File: config.mk
export PLATFORM = ihp-sg13g2
export DESIGN_NAME = mtn_ctrl_flat
export DESIGN_NICKNAME = d
export VERILOG_FILES = /design/src/rtl/mtn_ctrl_if.sv /design/src/rtl/mtn_ctrl.sv /design/src/flat_wrapper.sv
export SDC_FILE = /design/constraint.sdc
export NUM_CORES = 1
export LEC_CHECK = 0
export ABC_AREA = 1
export BUFFER_PORTS_ARGS = -buffer_cell sg13g2_buf_1
export CORE_MARGIN = 24
export CORE_UTILIZATION = 50
export DETAILED_ROUTE_END_ITERATION = 16
export PLACE_DENSITY = 0.79
export SLEW_MARGIN = 20
export SYNTH_ARGS = -nofsm -noshare
export SYNTH_HDL_FRONTEND = slang
export SYNTH_SLANG_ARGS = --single-unit
export TNS_END_PERCENT = 50
File: constraint.sdc
create_clock -name clk -period 1.85 [get_ports clk]
set_input_delay 0.0925 -clock clk [delete_from_list [all_inputs] [get_ports clk]]
set_output_delay 0.0925 -clock clk [all_outputs]
set_load 0.05 [all_outputs]
File: src/rtl/mtn_ctrl_if.sv
// Motion-controller command/heading bus.
// The master side (the sequencer that drives the controller) issues go/stp
// and heading samples; the slave side (mtn_ctrl) returns the heading error
// and the PID drive commands.
interface mtn_ctrl_if;
    logic               go;
    logic               stp;
    logic signed [11:0] dsrd_hdng;
    logic signed [11:0] actl_hdng;
    logic               hdng_vld;
    logic signed [11:0] err;
    logic               err_vld;
    logic               moving;
    logic        [9:0]  frwrd;
    logic               at_hdng;
    logic               tmo_err;

    modport master (
        output go, stp, dsrd_hdng, actl_hdng, hdng_vld,
        input  err, err_vld, moving, frwrd, at_hdng, tmo_err
    );

    modport slave (
        input  go, stp, dsrd_hdng, actl_hdng, hdng_vld,
        output err, err_vld, moving, frwrd, at_hdng, tmo_err
    );
endinterface

File: src/rtl/mtn_ctrl.sv
// Motion controller: ramps a forward-speed command up to cruise and back down
// on go/stp requests, and turns heading samples into a PID error strobe.
// Optional feature: define HDNG_TMO_EN to add a heading-sample watchdog that
// forces a ramp-down (and raises a sticky tmo_err) when no heading sample
// arrives for TMO_CYC clocks while moving.
module mtn_ctrl #(
    parameter logic [9:0]  RAMP_INC = 10'd16,
    parameter int          RAMP_DIV = 6,
    parameter logic [9:0]  MAX_SPD  = 10'h2A0,
    parameter logic [11:0] AT_THR   = 12'd32,
    parameter logic [15:0] TMO_CYC  = 16'd50000
) (
    input  logic      clk,
    input  logic      rst_n,
    mtn_ctrl_if.slave bus
);

    typedef enum logic [1:0] {
        IDLE    = 2'd0,
        RAMP_UP = 2'd1,
        CRUISE  = 2'd2,
        RAMP_DN = 2'd3
    } state_t;

    state_t              r_state;
    state_t              w_nxt_state;
    logic [RAMP_DIV-1:0] r_presc;
    logic [9:0]          r_frwrd;
    logic [9:0]          w_nxt_frwrd;
    logic                r_moving;
    logic signed [11:0]  r_err;
    logic                r_err_vld;
    logic                r_at_hdng;
    logic                w_tick;
    logic                w_go_idle;
    logic                w_tmo_hit;
    logic                w_tmo_lock;
    logic [10:0]         w_up_sum;
    logic [11:0]         w_diff;
    logic [12:0]         w_mag;

    // A ramp tick is the cycle on which the prescaler is about to wrap to 0.
    assign w_tick    = (r_presc == {RAMP_DIV{1'b1}});
    assign w_go_idle = (r_state == IDLE) && bus.go && !bus.stp;

    // 11-bit sum so the step past MAX_SPD cannot wrap before clamping.
    assign w_up_sum  = {1'b0, r_frwrd} + {1'b0, RAMP_INC};

    // Heading error wraps modulo 2^12; the magnitude is one bit wider so
    // that 12'h800 comes out as 2048 instead of folding back negative.
    assign w_diff = bus.dsrd_hdng - bus.actl_hdng;
    assign w_mag  = w_diff[11] ? (~{1'b1, w_diff} + 13'd1) : {1'b0, w_diff};

`ifdef HDNG_TMO_EN
    logic [15:0] r_tmo_cnt;
    logic        r_tmo_err;

    assign w_tmo_hit  = (r_state != IDLE) && (r_tmo_cnt == TMO_CYC);
    assign w_tmo_lock = r_tmo_err;
    assign bus.tmo_err = r_tmo_err;

    // Watchdog: counts moving cycles since the last heading sample and parks
    // at the limit so the timeout cannot re-trigger by wrapping around.
    always_ff @(posedge clk or negedge rst_n) begin
        if (!rst_n) begin
            r_tmo_cnt <= 16'd0;
        end else if ((r_state == IDLE) || bus.hdng_vld) begin
            r_tmo_cnt <= 16'd0;
        end else if (r_moving && (r_tmo_cnt != TMO_CYC)) begin
            r_tmo_cnt <= r_tmo_cnt + 16'd1;
        end
    end

    // Sticky timeout flag, only cleared by a fresh start from IDLE.
    always_ff @(posedge clk or negedge rst_n) begin
        if (!rst_n) begin
            r_tmo_err <= 1'b0;
        end else if (w_tmo_hit) begin
            r_tmo_err <= 1'b1;
        end else if (w_go_idle) begin
            r_tmo_err <= 1'b0;
        end
    end
`else
    // No watchdog in this build; the limit is folded into a constant-false
    // term so the parameter list stays the same in both builds.
    assign w_tmo_hit   = (TMO_CYC == 16'd0) && 1'b0;
    assign w_tmo_lock  = 1'b0;
    assign bus.tmo_err = 1'b0;
`endif

    // Next-state and next-speed decision; stp always beats go.
    always_comb begin
        w_nxt_state = r_state;
        w_nxt_frwrd = r_frwrd;
        case (r_state)
            IDLE: begin
                w_nxt_frwrd = 10'd0;
                if (bus.go && !bus.stp) begin
                    w_nxt_state = RAMP_UP;
                end
            end
            RAMP_UP: begin
                if (bus.stp || w_tmo_hit) begin
                    w_nxt_state = RAMP_DN;
                end else if (w_tick) begin
                    if (w_up_sum >= {1'b0, MAX_SPD}) begin
                        w_nxt_frwrd = MAX_SPD;
                        w_nxt_state = CRUISE;
                    end else begin
                        w_nxt_frwrd = w_up_sum[9:0];
                    end
                end
            end
            CRUISE: begin
                w_nxt_frwrd = MAX_SPD;
                if (bus.stp || w_tmo_hit) begin
                    w_nxt_state = RAMP_DN;
                end
            end
            RAMP_DN: begin
                if (bus.go && !bus.stp && !w_tmo_lock && !w_tmo_hit) begin
                    w_nxt_state = RAMP_UP;
                end else if (w_tick) begin
                    if (r_frwrd <= RAMP_INC) begin
                        w_nxt_frwrd = 10'd0;
                        w_nxt_state = IDLE;
                    end else begin
                        w_nxt_frwrd = r_frwrd - RAMP_INC;
                    end
                end
            end
            default: begin
                w_nxt_state = IDLE;
                w_nxt_frwrd = 10'd0;
            end
        endcase
    end

    // State, speed and moving registers; moving follows the state it enters.
    always_ff @(posedge clk or negedge rst_n) begin
        if (!rst_n) begin
            r_state  <= IDLE;
            r_frwrd  <= 10'd0;
            r_moving <= 1'b0;
        end else begin
            r_state  <= w_nxt_state;
            r_frwrd  <= w_nxt_frwrd;
            r_moving <= (w_nxt_state != IDLE);
        end
    end

    // Ramp prescaler restarts on every state change so each ramp phase gets
    // a full tick period before its first step.
    always_ff @(posedge clk or negedge rst_n) begin
        if (!rst_n) begin
            r_presc <= '0;
        end else if (w_nxt_state != r_state) begin
            r_presc <= '0;
        end else begin
            r_presc <= r_presc + RAMP_DIV'(1);
        end
    end

    // Heading error, its at-heading flag and the PID strobe (only when moving).
    always_ff @(posedge clk or negedge rst_n) begin
        if (!rst_n) begin
            r_err     <= 12'sd0;
            r_at_hdng <= 1'b0;
            r_err_vld <= 1'b0;
        end else begin
            if (bus.hdng_vld) begin
                r_err     <= w_diff;
                r_at_hdng <= (w_mag < {1'b0, AT_THR});
            end
            r_err_vld <= bus.hdng_vld && r_moving;
        end
    end

    assign bus.err     = r_err;
    assign bus.err_vld = r_err_vld;
    assign bus.moving  = r_moving;
    assign bus.frwrd   = r_frwrd;
    assign bus.at_hdng = r_at_hdng;

endmodule
File: src/flat_wrapper.sv
// flat-port wrapper written by rule: the top's interface ports become plain ports
module mtn_ctrl_flat 
#(
    parameter logic [9:0]  RAMP_INC = 10'd16,
    parameter int          RAMP_DIV = 6,
    parameter logic [9:0]  MAX_SPD  = 10'h2A0,
    parameter logic [11:0] AT_THR   = 12'd32,
    parameter logic [15:0] TMO_CYC  = 16'd50000
)
  (clk, rst_n, bus_go, bus_stp, bus_dsrd_hdng, bus_actl_hdng, bus_hdng_vld, bus_err, bus_err_vld, bus_moving, bus_frwrd, bus_at_hdng, bus_tmo_err);
  mtn_ctrl_if bus_i ();
  input  logic clk;
  input  logic rst_n;
  input wire logic [$bits(bus_i.go)-1:0] bus_go;
  input wire logic [$bits(bus_i.stp)-1:0] bus_stp;
  input wire logic [$bits(bus_i.dsrd_hdng)-1:0] bus_dsrd_hdng;
  input wire logic [$bits(bus_i.actl_hdng)-1:0] bus_actl_hdng;
  input wire logic [$bits(bus_i.hdng_vld)-1:0] bus_hdng_vld;
  output wire logic [$bits(bus_i.err)-1:0] bus_err;
  output wire logic [$bits(bus_i.err_vld)-1:0] bus_err_vld;
  output wire logic [$bits(bus_i.moving)-1:0] bus_moving;
  output wire logic [$bits(bus_i.frwrd)-1:0] bus_frwrd;
  output wire logic [$bits(bus_i.at_hdng)-1:0] bus_at_hdng;
  output wire logic [$bits(bus_i.tmo_err)-1:0] bus_tmo_err;
  assign bus_i.go = bus_go;
  assign bus_i.stp = bus_stp;
  assign bus_i.dsrd_hdng = bus_dsrd_hdng;
  assign bus_i.actl_hdng = bus_actl_hdng;
  assign bus_i.hdng_vld = bus_hdng_vld;
  assign bus_err = bus_i.err;
  assign bus_err_vld = bus_i.err_vld;
  assign bus_moving = bus_i.moving;
  assign bus_frwrd = bus_i.frwrd;
  assign bus_at_hdng = bus_i.at_hdng;
  assign bus_tmo_err = bus_i.tmo_err;
  mtn_ctrl #(.RAMP_INC(RAMP_INC), .RAMP_DIV(RAMP_DIV), .MAX_SPD(MAX_SPD), .AT_THR(AT_THR), .TMO_CYC(TMO_CYC)) u_core (.clk(clk), .rst_n(rst_n), .bus(bus_i));
endmodule
; Word-level counts from Yosys, hierarchy flattened
; Index checks and enable logic that the tools add are counted.
[totals]
ff_bits = 33
out_inout_bits = 26
elab_cells = 49
[classes]
addsub = 5
magnitude_cmp = 3
eq_ne = 9
n_mux = 18
bitwise_logic = 1
n_reduce_logical = 6
[op_table]
columns = op, n
row1 = $mux 10, 6
row2 = $pmux 10 s4, 1
row3 = $mux 2, 8
row4 = $add 13x1->13 const B, 1
row5 = $lt 13x6->1 const B, 1
row6 = $mux 13, 1
row7 = $not 13->13, 1
row8 = $sub 12x12->12, 1
row9 = $add 10x5->11 const B, 1
row10 = $ge 11x10->1 const B, 1
row11 = $le 10x5->1 const B, 1
row12 = $sub 10x5->10 const B, 1
row13 = $pmux 2 s4, 1
row14 = $add 6x1->6 const B, 1
row15 = $eq 6x6->1 const B, 1
row16 = $mux 6, 1
row17 = $eq 2x2->1 const B, 2
row18 = $ne 2x1->1 const B, 2
row19 = $ne 2x2->1 const B, 2
row20 = $reduce_and 4->1, 1
row21 = $eq 2x1->1 const B, 1
row22 = $logic_and 1x1->1, 2
row23 = $logic_not 2->1, 1
row24 = $ne 2x2->1, 1
row25 = 2 further kinds, 2

; Longest topological paths before layout
; Gate-level depths: netlist of the first run.
[depth]
depth_word = 8
depth_mapped = 23
mapped_depth_nobuf = 23

; Worst setup path after synthesis of the first run
; No wires, ideal clock.
[synth_timing]
kind = register to register
startpoint = register u_core.r_frwrd[6], in the netlist u_core.bus.frwrd[6]
endpoint = register u_core.r_presc[1]
setup_time_ps = 121
t_arrival_ps = 1245
path_slack_ps = 484
stages_incl_launch_ff = 12
period_less_slack_ps = 1366
path_cell_list = dfrbpq_1 inv_1 nor2_1 inv_1 o21ai_1 nand2_1 nand2_1 inv_1 nor2_1 o21ai_1 nand2_1 nor3_1
[synth_between]
elab_chain_len = 8
[synth_rtl]
columns = item, line
row1 = from (decl), mtn_ctrl.sv:28  ; logic [9:0] r_frwrd;
row2 = from (signal assigned), mtn_ctrl.sv:148  ; r_frwrd <= w_nxt_frwrd;
row3 = $add 10x5->11, mtn_ctrl.sv:47  ; assign w_up_sum = {1'b0, r_frwrd} + {1'b0, RAMP_INC};
row4 = $ge 11x10->1, mtn_ctrl.sv:107  ; if (w_up_sum >= {1'b0, MAX_SPD}) begin
row5 = $mux 2, mtn_ctrl.sv:107
row6 = $mux 2, mtn_ctrl.sv:106  ; end else if (w_tick) begin
row7 = $mux 2, mtn_ctrl.sv:104  ; if (bus.stp || w_tmo_hit) begin
row8 = $pmux 2 s4 (*), mtn_ctrl.sv:96  ; case (r_state)
row9 = $ne 2x2->1 (*), mtn_ctrl.sv:158  ; end else if (w_nxt_state != r_state) begin
row10 = $mux 6 (*), mtn_ctrl.sv:158
row11 = to (signal assigned), mtn_ctrl.sv:161  ; r_presc <= r_presc + RAMP_DIV'(1);
row12 = to (decl), mtn_ctrl.sv:27  ; logic [RAMP_DIV-1:0] r_presc;
; Mark *: on every way between the ends. The rest lies on a longest branch, timed or not.
; A chain may end at the register's enable or synchronous reset.

; Final worst setup path of the first run
[layout_timing]
startpoint = register u_core.r_presc[0]
endpoint = register u_core.r_presc[5]
[layout_between]
elab_chain_len = 6
[layout_rtl]
columns = item, line
row1 = $eq 6x6->1, mtn_ctrl.sv:43  ; assign w_tick = (r_presc == {RAMP_DIV{1'b1}});
row2 = "$mux 2, on equally long branches", "mtn_ctrl.sv:124, mtn_ctrl.sv:106"
row3 = "$mux 2, on equally long branches", "mtn_ctrl.sv:122, mtn_ctrl.sv:104"
row4 = $pmux 2 s4, mtn_ctrl.sv:96
row5 = $ne 2x2->1, mtn_ctrl.sv:158
row6 = $mux 6 (*), mtn_ctrl.sv:158
; Marked as above.

==> impl_metrics.toml, run 1 <==
[drt]
metal2_length_um = 3216
antenna_left = 0
routedWlPerCell_um = 18.46
drc = 0
route.metal4.wl_um = 149
wirelength_um = 6000
drt_iter0_drc = 81
dr_wl_metal3_um = 2634
top_layer_used = "Metal4"
routed_via_density = 5.228
vias = 1699
drt-pass1-iter-count = 4

[die]
rows = 21
die_h_um = 130.6
taps = 0
die_x_um = 130.6
start_util_pct = 52.30
dieArea_mm2 = 0.01704
core_mm2 = 0.006516
pin_count = 55

[grt]
grt_remaining_overflow = 0
track_usage_pct = 4.980
grt_max_degree = 9
grt_pass1_vias = 1709
antenna_found_initial = 0
grt_pass1_wl_um = 9590

[clocking]
cts_tree = "done"
clock_sinks = 29
cts_max_path_buffers = 2
cts_hold_buf = 0
numCtsBuffers = 9
clkLatencyLatePin_ns = 0.22
cts_htree_levels = 3
cts_setup_buffers = 0
ctsResizeCount = 0
cts.clk_slew.worst_paths_ns = 0.04
root_buffer = "buf_4"

[critical_path]
crit_slowest_cell = "dfrbpq_1"
end_kind = "flop"
critPathLaunchType = "flop"
cpMostUsedCell = "nand2_1"
critPathMaxStageDelay_ns = 0.20
worstSetupPathType = "reg2reg"
worstPathRequired_ns = 1.92
critical_path.top_delay_family = "simple AND/OR/NAND/NOR gates"
path_max_fanout = 6
crit_chain = "nand2_1, inv_1, nand2_1, inv_1, nand2_1, inv_1, nand2_1, inv_1, nand2_1, a21oi_1, nand2_1, a21oi_1, inv_1, a22oi_1, nand2_1, nor3_1"
crit_arrival_ns = 1.63
critPathBufInv = 5

[sta]
drv_fanout = 0
period_share_pct = 84.14
rsz0062_at_grt = "false"
fmax_mhz = 642.4
maxSlewViolCount = 0
hold_viol = 0
final.setup.tns_ns = 0
setup_viol = 0
skew_ns = 0.004068
min_period_ns = 1.557
tightest_slew_ns = 0.3139
relSlewSlack_pct = 87.48

[place]
port_buffers = 49
gp_congestion = 0.5000
dp_cells = 313
dp_hpwl_um = 5106

[finish]
drive_gt1_share_pct = 6.462
area_growth_pct = 15.18
fillerInstances = 372
fin_cells = 325
nets = 353
n_antenna_cell = 0

[synthesis]
netlist_area_mm2 = 0.003407
avgSynthCellArea_um2 = 13.06
yosysWarnings = 1
synth-seq-cells = 29
syn_inst = 261
yosysSeqAreaShare_pct = 41.70
synth_flop_cell = "dfrbpq_1"
ys_types = 25

[power]
power.leakage_nw = 178.6
peakVddDrop_uv = 2625
power_density_mw_per_mm2 = 552.7

[status]
status = "finished, final reports clean"

[job]
cap_violations = 0

[hold_path]
hold_class = "in2async"
placed cells by master (no fill, tap or decap), drive strengths merged, types with 2 or more instances in the layout:
master,n
buf,66
nand2,52
inv,39
nor2,32
dfrbpq,29
a21oi,17
nand3,15
xnor2,15
nand2b,14
o21ai,10
a22oi,9
nor3,8
tielo,5
xor2,3
and2,3
nor2b,2
a21o,2
stage by stage:
stage / setup WS (ns) / hold slack [ns] / total power [mW] / util (%) / cell area [um2]
after detailed placement: 0.2396 / 0.2729 / 1.854 / 57.98 / 3778
after global placement: 0.3085 / 0.2617 / 1.837 / 57.98 / 3778
after floorplan: 0.4839 / 0.1895 / 1.670 / - / 3436
after global routing: 0.05177 / 0.1052 / 2.306 / 60.23 / 3925
final: 0.2934 / 0.1157 / 2.169 / 60.23 / 3925
after CTS: 0.2811 / 0.1141 / 2.189 / 60.23 / 3925
worst paths after layout:
kind                                    from                   to  slack [ns]  cells after the start
min                                    rst_n  u_core.bus.frwrd[6]        0.12                      1
max                        u_core.r_presc[0]    u_core.r_presc[5]        0.29                     16
max in group asynchronous              rst_n    u_core.bus.err[4]        1.26                      3
max reg2reg                u_core.r_presc[0]    u_core.r_presc[5]        0.29                     16
min reg2reg                u_core.bus.moving   u_core.bus.err_vld        0.28                      2
min in group clk                bus_hdng_vld    u_core.bus.err[4]        0.12                      2
sequential cells by signal (all words and copies together), names as in the netlist:
signal	count
u_core.bus.at_hdng	1
u_core.bus.err	12
u_core.bus.err_vld	1
u_core.bus.frwrd	6
u_core.bus.moving	1
u_core.r_presc	6
u_core.r_state	2
worst reg2reg max path, stage delays in order, from the launching register on:
cell and delay, ns:
dfrbpq_1 0.20, nand2_1 0.06, inv_1 0.05, nand2_1 0.05, inv_1 0.06, nand2_1 0.05, inv_1 0.06, nand2_1 0.05
inv_1 0.06, nand2_1 0.12, a21oi_1 0.11, nand2_1 0.06, a21oi_1 0.07, inv_1 0.05, a22oi_1 0.09, nand2_1 0.16
nor3_1 0.12
layout make-up:
type | instances | area [um2] | area share, %
tie | 5 | 36.29 | 0.9246
multi-input combinational | 186 | 1707 | 43.50
timing repair buffer | 57 | 413.7 | 10.54
sequential | 29 | 1421 | 36.20
clock buffer | 9 | 130.6 | 3.329
clock inverter | 3 | 16.33 | 0.4161
inverter | 36 | 199.6 | 5.086
routing by layer:
metal	vias up	GRT usage, %
Metal1	974	-
Metal2	696	12.82
Metal3	29	7.697
Metal4	0	0
Metal5	-	0
power by group:
part | internal [mW] | switching (mW)
Combinational | 0.217 | 0.514
Sequential | 1.04 | 0.0685
Clock | 0.182 | 0.148
synth_stat cells (3+ instances only):
cell type / count / area share (%)
a21oi_1: 17 / 4.5
a22oi_1: 9 / 2.9
and2_1: 3 / 0.80
buf_1: 8 / 1.7
dfrbpq_1: 29 / 42
inv_1: 34 / 5.4
nand2_1: 45 / 9.6
nand2_2: 7 / 2.2
nand2b_1: 14 / 3.7
nand3_1: 15 / 4.0
nor2_1: 30 / 6.4
nor3_1: 8 / 2.1
o21ai_1: 10 / 2.7
xnor2_1: 15 / 6.4
xor2_1: 3 / 1.3
logic make-up after synthesis:
| kind of cell | after synthesis | share of synthesized area [%] |
|---|---|---|
| AO/OA/AOI/OAI | 39 | 11.23 |
| XOR/XNOR | 18 | 7.668 |
| buffers and inverters | 45 | 7.988 |
| flip-flops | 29 | 41.70 |
| multiplexers | 1 | 0.5858 |
| other | 1 | 0.2130 |
| AND/OR/NAND/NOR | 128 | 30.62 |
No activity file was read; power rests on OpenSTA's default activity.
==> inputs of run 2 (changes only) <==
clock period = 1.55 ns   (was 1.85 ns; I/O delays follow)
==> run 2 against run 1 <==
Against the previous run:
- maximum frequency rose by 6.8%
- cell area rose by 1.8%
- first-iteration DRC count rose by 19%
- global-route usage rose by 0.19 points
- clock-buffer cell count did not move
- sequential share of layout area fell by 0.61 points
- sequential cell count did not move
- register-to-register slack got worse by 0.20 ns
- wire length rose by 8.3%
- largest power group unchanged
==> impl_metrics.toml, run 2 (same netlist as run 1, synthesis figures left out) <==
[finish]
design_area_mm2 = 0.003997
area_growth_pct = 17.31
fillerInstances = 367
drive_gt1_share_pct = 11.31
nets = 355
largest_reg_flops = 12
n_antenna_cell = 0
final_common_cell = "buf_1"
mostFrequentLayoutCells = "buf_1 (59), nand2_1 (40), inv_1 (32)"

[critical_path]
critical_path.top_delay_family = "simple AND/OR/NAND/NOR gates"
cpMostUsedCell = "inv_2"
crit_arrival_ns = 1.53
path_max_fanout = 6
worstSetupPathType = "reg2reg"
critPathBufInv = 5
critPathMaxStageDelay_ns = 0.19
worstPathRequired_ns = 1.62
end_kind = "flop"
crit_slowest_cell = "dfrbpq_2"
crit_chain = "nand2_1, inv_2, nand2_2, inv_2, nand2_1, inv_2, nand2_2, inv_2, nand2_1, a21oi_2, nand2_2, a21oi_2, inv_2, a22oi_1, nand2_2, nor3_1"
critPathLaunchType = "flop"

[power]
power.leakage_nw = 173.4
peakVddDrop_uv = 6028
power_density_mw_per_mm2 = 661.6

[place]
dp_hpwl_um = 5292
gp_congestion = 0.5000
place_area_mm2 = 0.003785
port_buffers = 49

[drt]
route.metal4.wl_um = 98
drc = 0
metal2_length_um = 3684
routedWlPerCell_um = 19.87
antenna_left = 0
wirelength_um = 6496
drt-pass1-iter-count = 4
vias = 1732
routed_via_density = 5.297
drt_iter0_drc = 96
dr_wl_metal3_um = 2714

[sta]
period_share_pct = 94.02
drv_fanout = 0
setup_viol = 0
fmax_mhz = 686.2
maxSlewViolCount = 0
min_period_ns = 1.457
skew_ns = 0.003606
tightest_slew_ns = 0.3375
timing.hold.ws_ns = 0.1282
relSlewSlack_pct = 86.54
hold_viol = 0

[grt]
grt_remaining_overflow = 0
antenna_found_initial = 0
grt_pass1_vias = 1746
grt_max_degree = 9
track_usage_pct = 5.172
grt_pass1_wl_um = 10100

[clocking]
clkLatencyLatePin_ns = 0.21
numCtsBuffers = 9
cts_hold_buf = 0
root_buffer = "buf_4"
cts_max_path_buffers = 2
cts.clk_slew.worst_paths_ns = 0.04
clock_sinks = 29
cts_htree_levels = 3
cts_tree = "done"

[die]
core_mm2 = 0.006516
taps = 0
dieArea_mm2 = 0.01704
die_h_um = 130.6
die_x_um = 130.6
rows = 21
pin_count = 55
start_util_pct = 52.30

[job]
cap_violations = 0

[status]
status = "finished, final reports clean"

[hold_path]
hold_class = "in2reg"
run 2: changes by cell type in the layout (fill, tap and decap cells not counted), moves of 2 or more:
cell	before	now
buf_1	57	59
nand2_2	7	12
a21oi_2	0	2
nand2_1	45	40
nor3_1	8	6
nor3_2	0	2
a21oi_1	17	15
inv_1	37	32
inv_2	2	7
run 2: cell type report:
cell class                      count  area (um2)  area share, %
Multi-Input combinational cell    186        1755          43.89
Sequential cell                    29        1422          35.59
Timing Repair Buffer               59       428.2          10.71
Inverter                           36       208.7          5.220
Clock buffer                        9       130.6          3.268
Tie cell                            5       36.29         0.9079
Clock inverter                      3       16.33         0.4085
run 2: path summary, 6_finish.rpt:
| kind | start | endpoint | slack [ns] | cells past startpoint |
|---|---|---|---|---|
| hold / removal | bus_hdng_vld | u_core.bus.err[4] | 0.13 | 2 |
| max in group asynchronous | rst_n | u_core.bus.frwrd[6] | 1.18 | 2 |
| setup / recovery | u_core.r_presc[0] | u_core.r_presc[1] | 0.09 | 16 |
| min in group asynchronous | rst_n | u_core.bus.frwrd[5] | 0.29 | 2 |
| hold reg to reg | u_core.r_presc[0] | u_core.r_presc[0] | 0.26 | 1 |
| setup reg to reg | u_core.r_presc[0] | u_core.r_presc[1] | 0.09 | 16 |
run 2: per-stage QoR:
step / setup WS [ns] / util [%] / TNS [ns] / cells / total power [mW]
global placement: 0.02741 / 58.09 / 0 / 314 / 2.192
global route: -0.03049 / 61.35 / -0.08330 / 327 / 2.797
floorplan: 0.1839 / - / 0 / 265 / 1.994
detailed placement: -0.06406 / 58.09 / -0.06406 / 314 / 2.216
finish: 0.09267 / 61.35 / 0 / 327 / 2.644
CTS: 0.01545 / 60.35 / 0 / 326 / 2.614
run 2: what timing repair did:
item | 4_1_cts | 5_1_grt
gates resized for setup | 0 | 16
setup buffers | 0 | 1
hold endpoints to repair | 0 | 0
endpoints found under the setup margin | 0 | 14
run 2: routing by layer:
layer / up-vias / track usage, % / share of wire (%)
Metal1: 974 / - / -
Metal2: 739 / 13.22 / 57
Metal3: 19 / 8.065 / 42
Metal4: 0 / 0 / 1.5
Metal5: - / 0 / 0
run 2: power by group:
group | total [mW] | internal [mW] | switching, mW
Sequential | 1.33 | 1.24 | 0.0842
Clock | 0.399 | 0.218 | 0.181
Combinational | 0.918 | 0.270 | 0.648
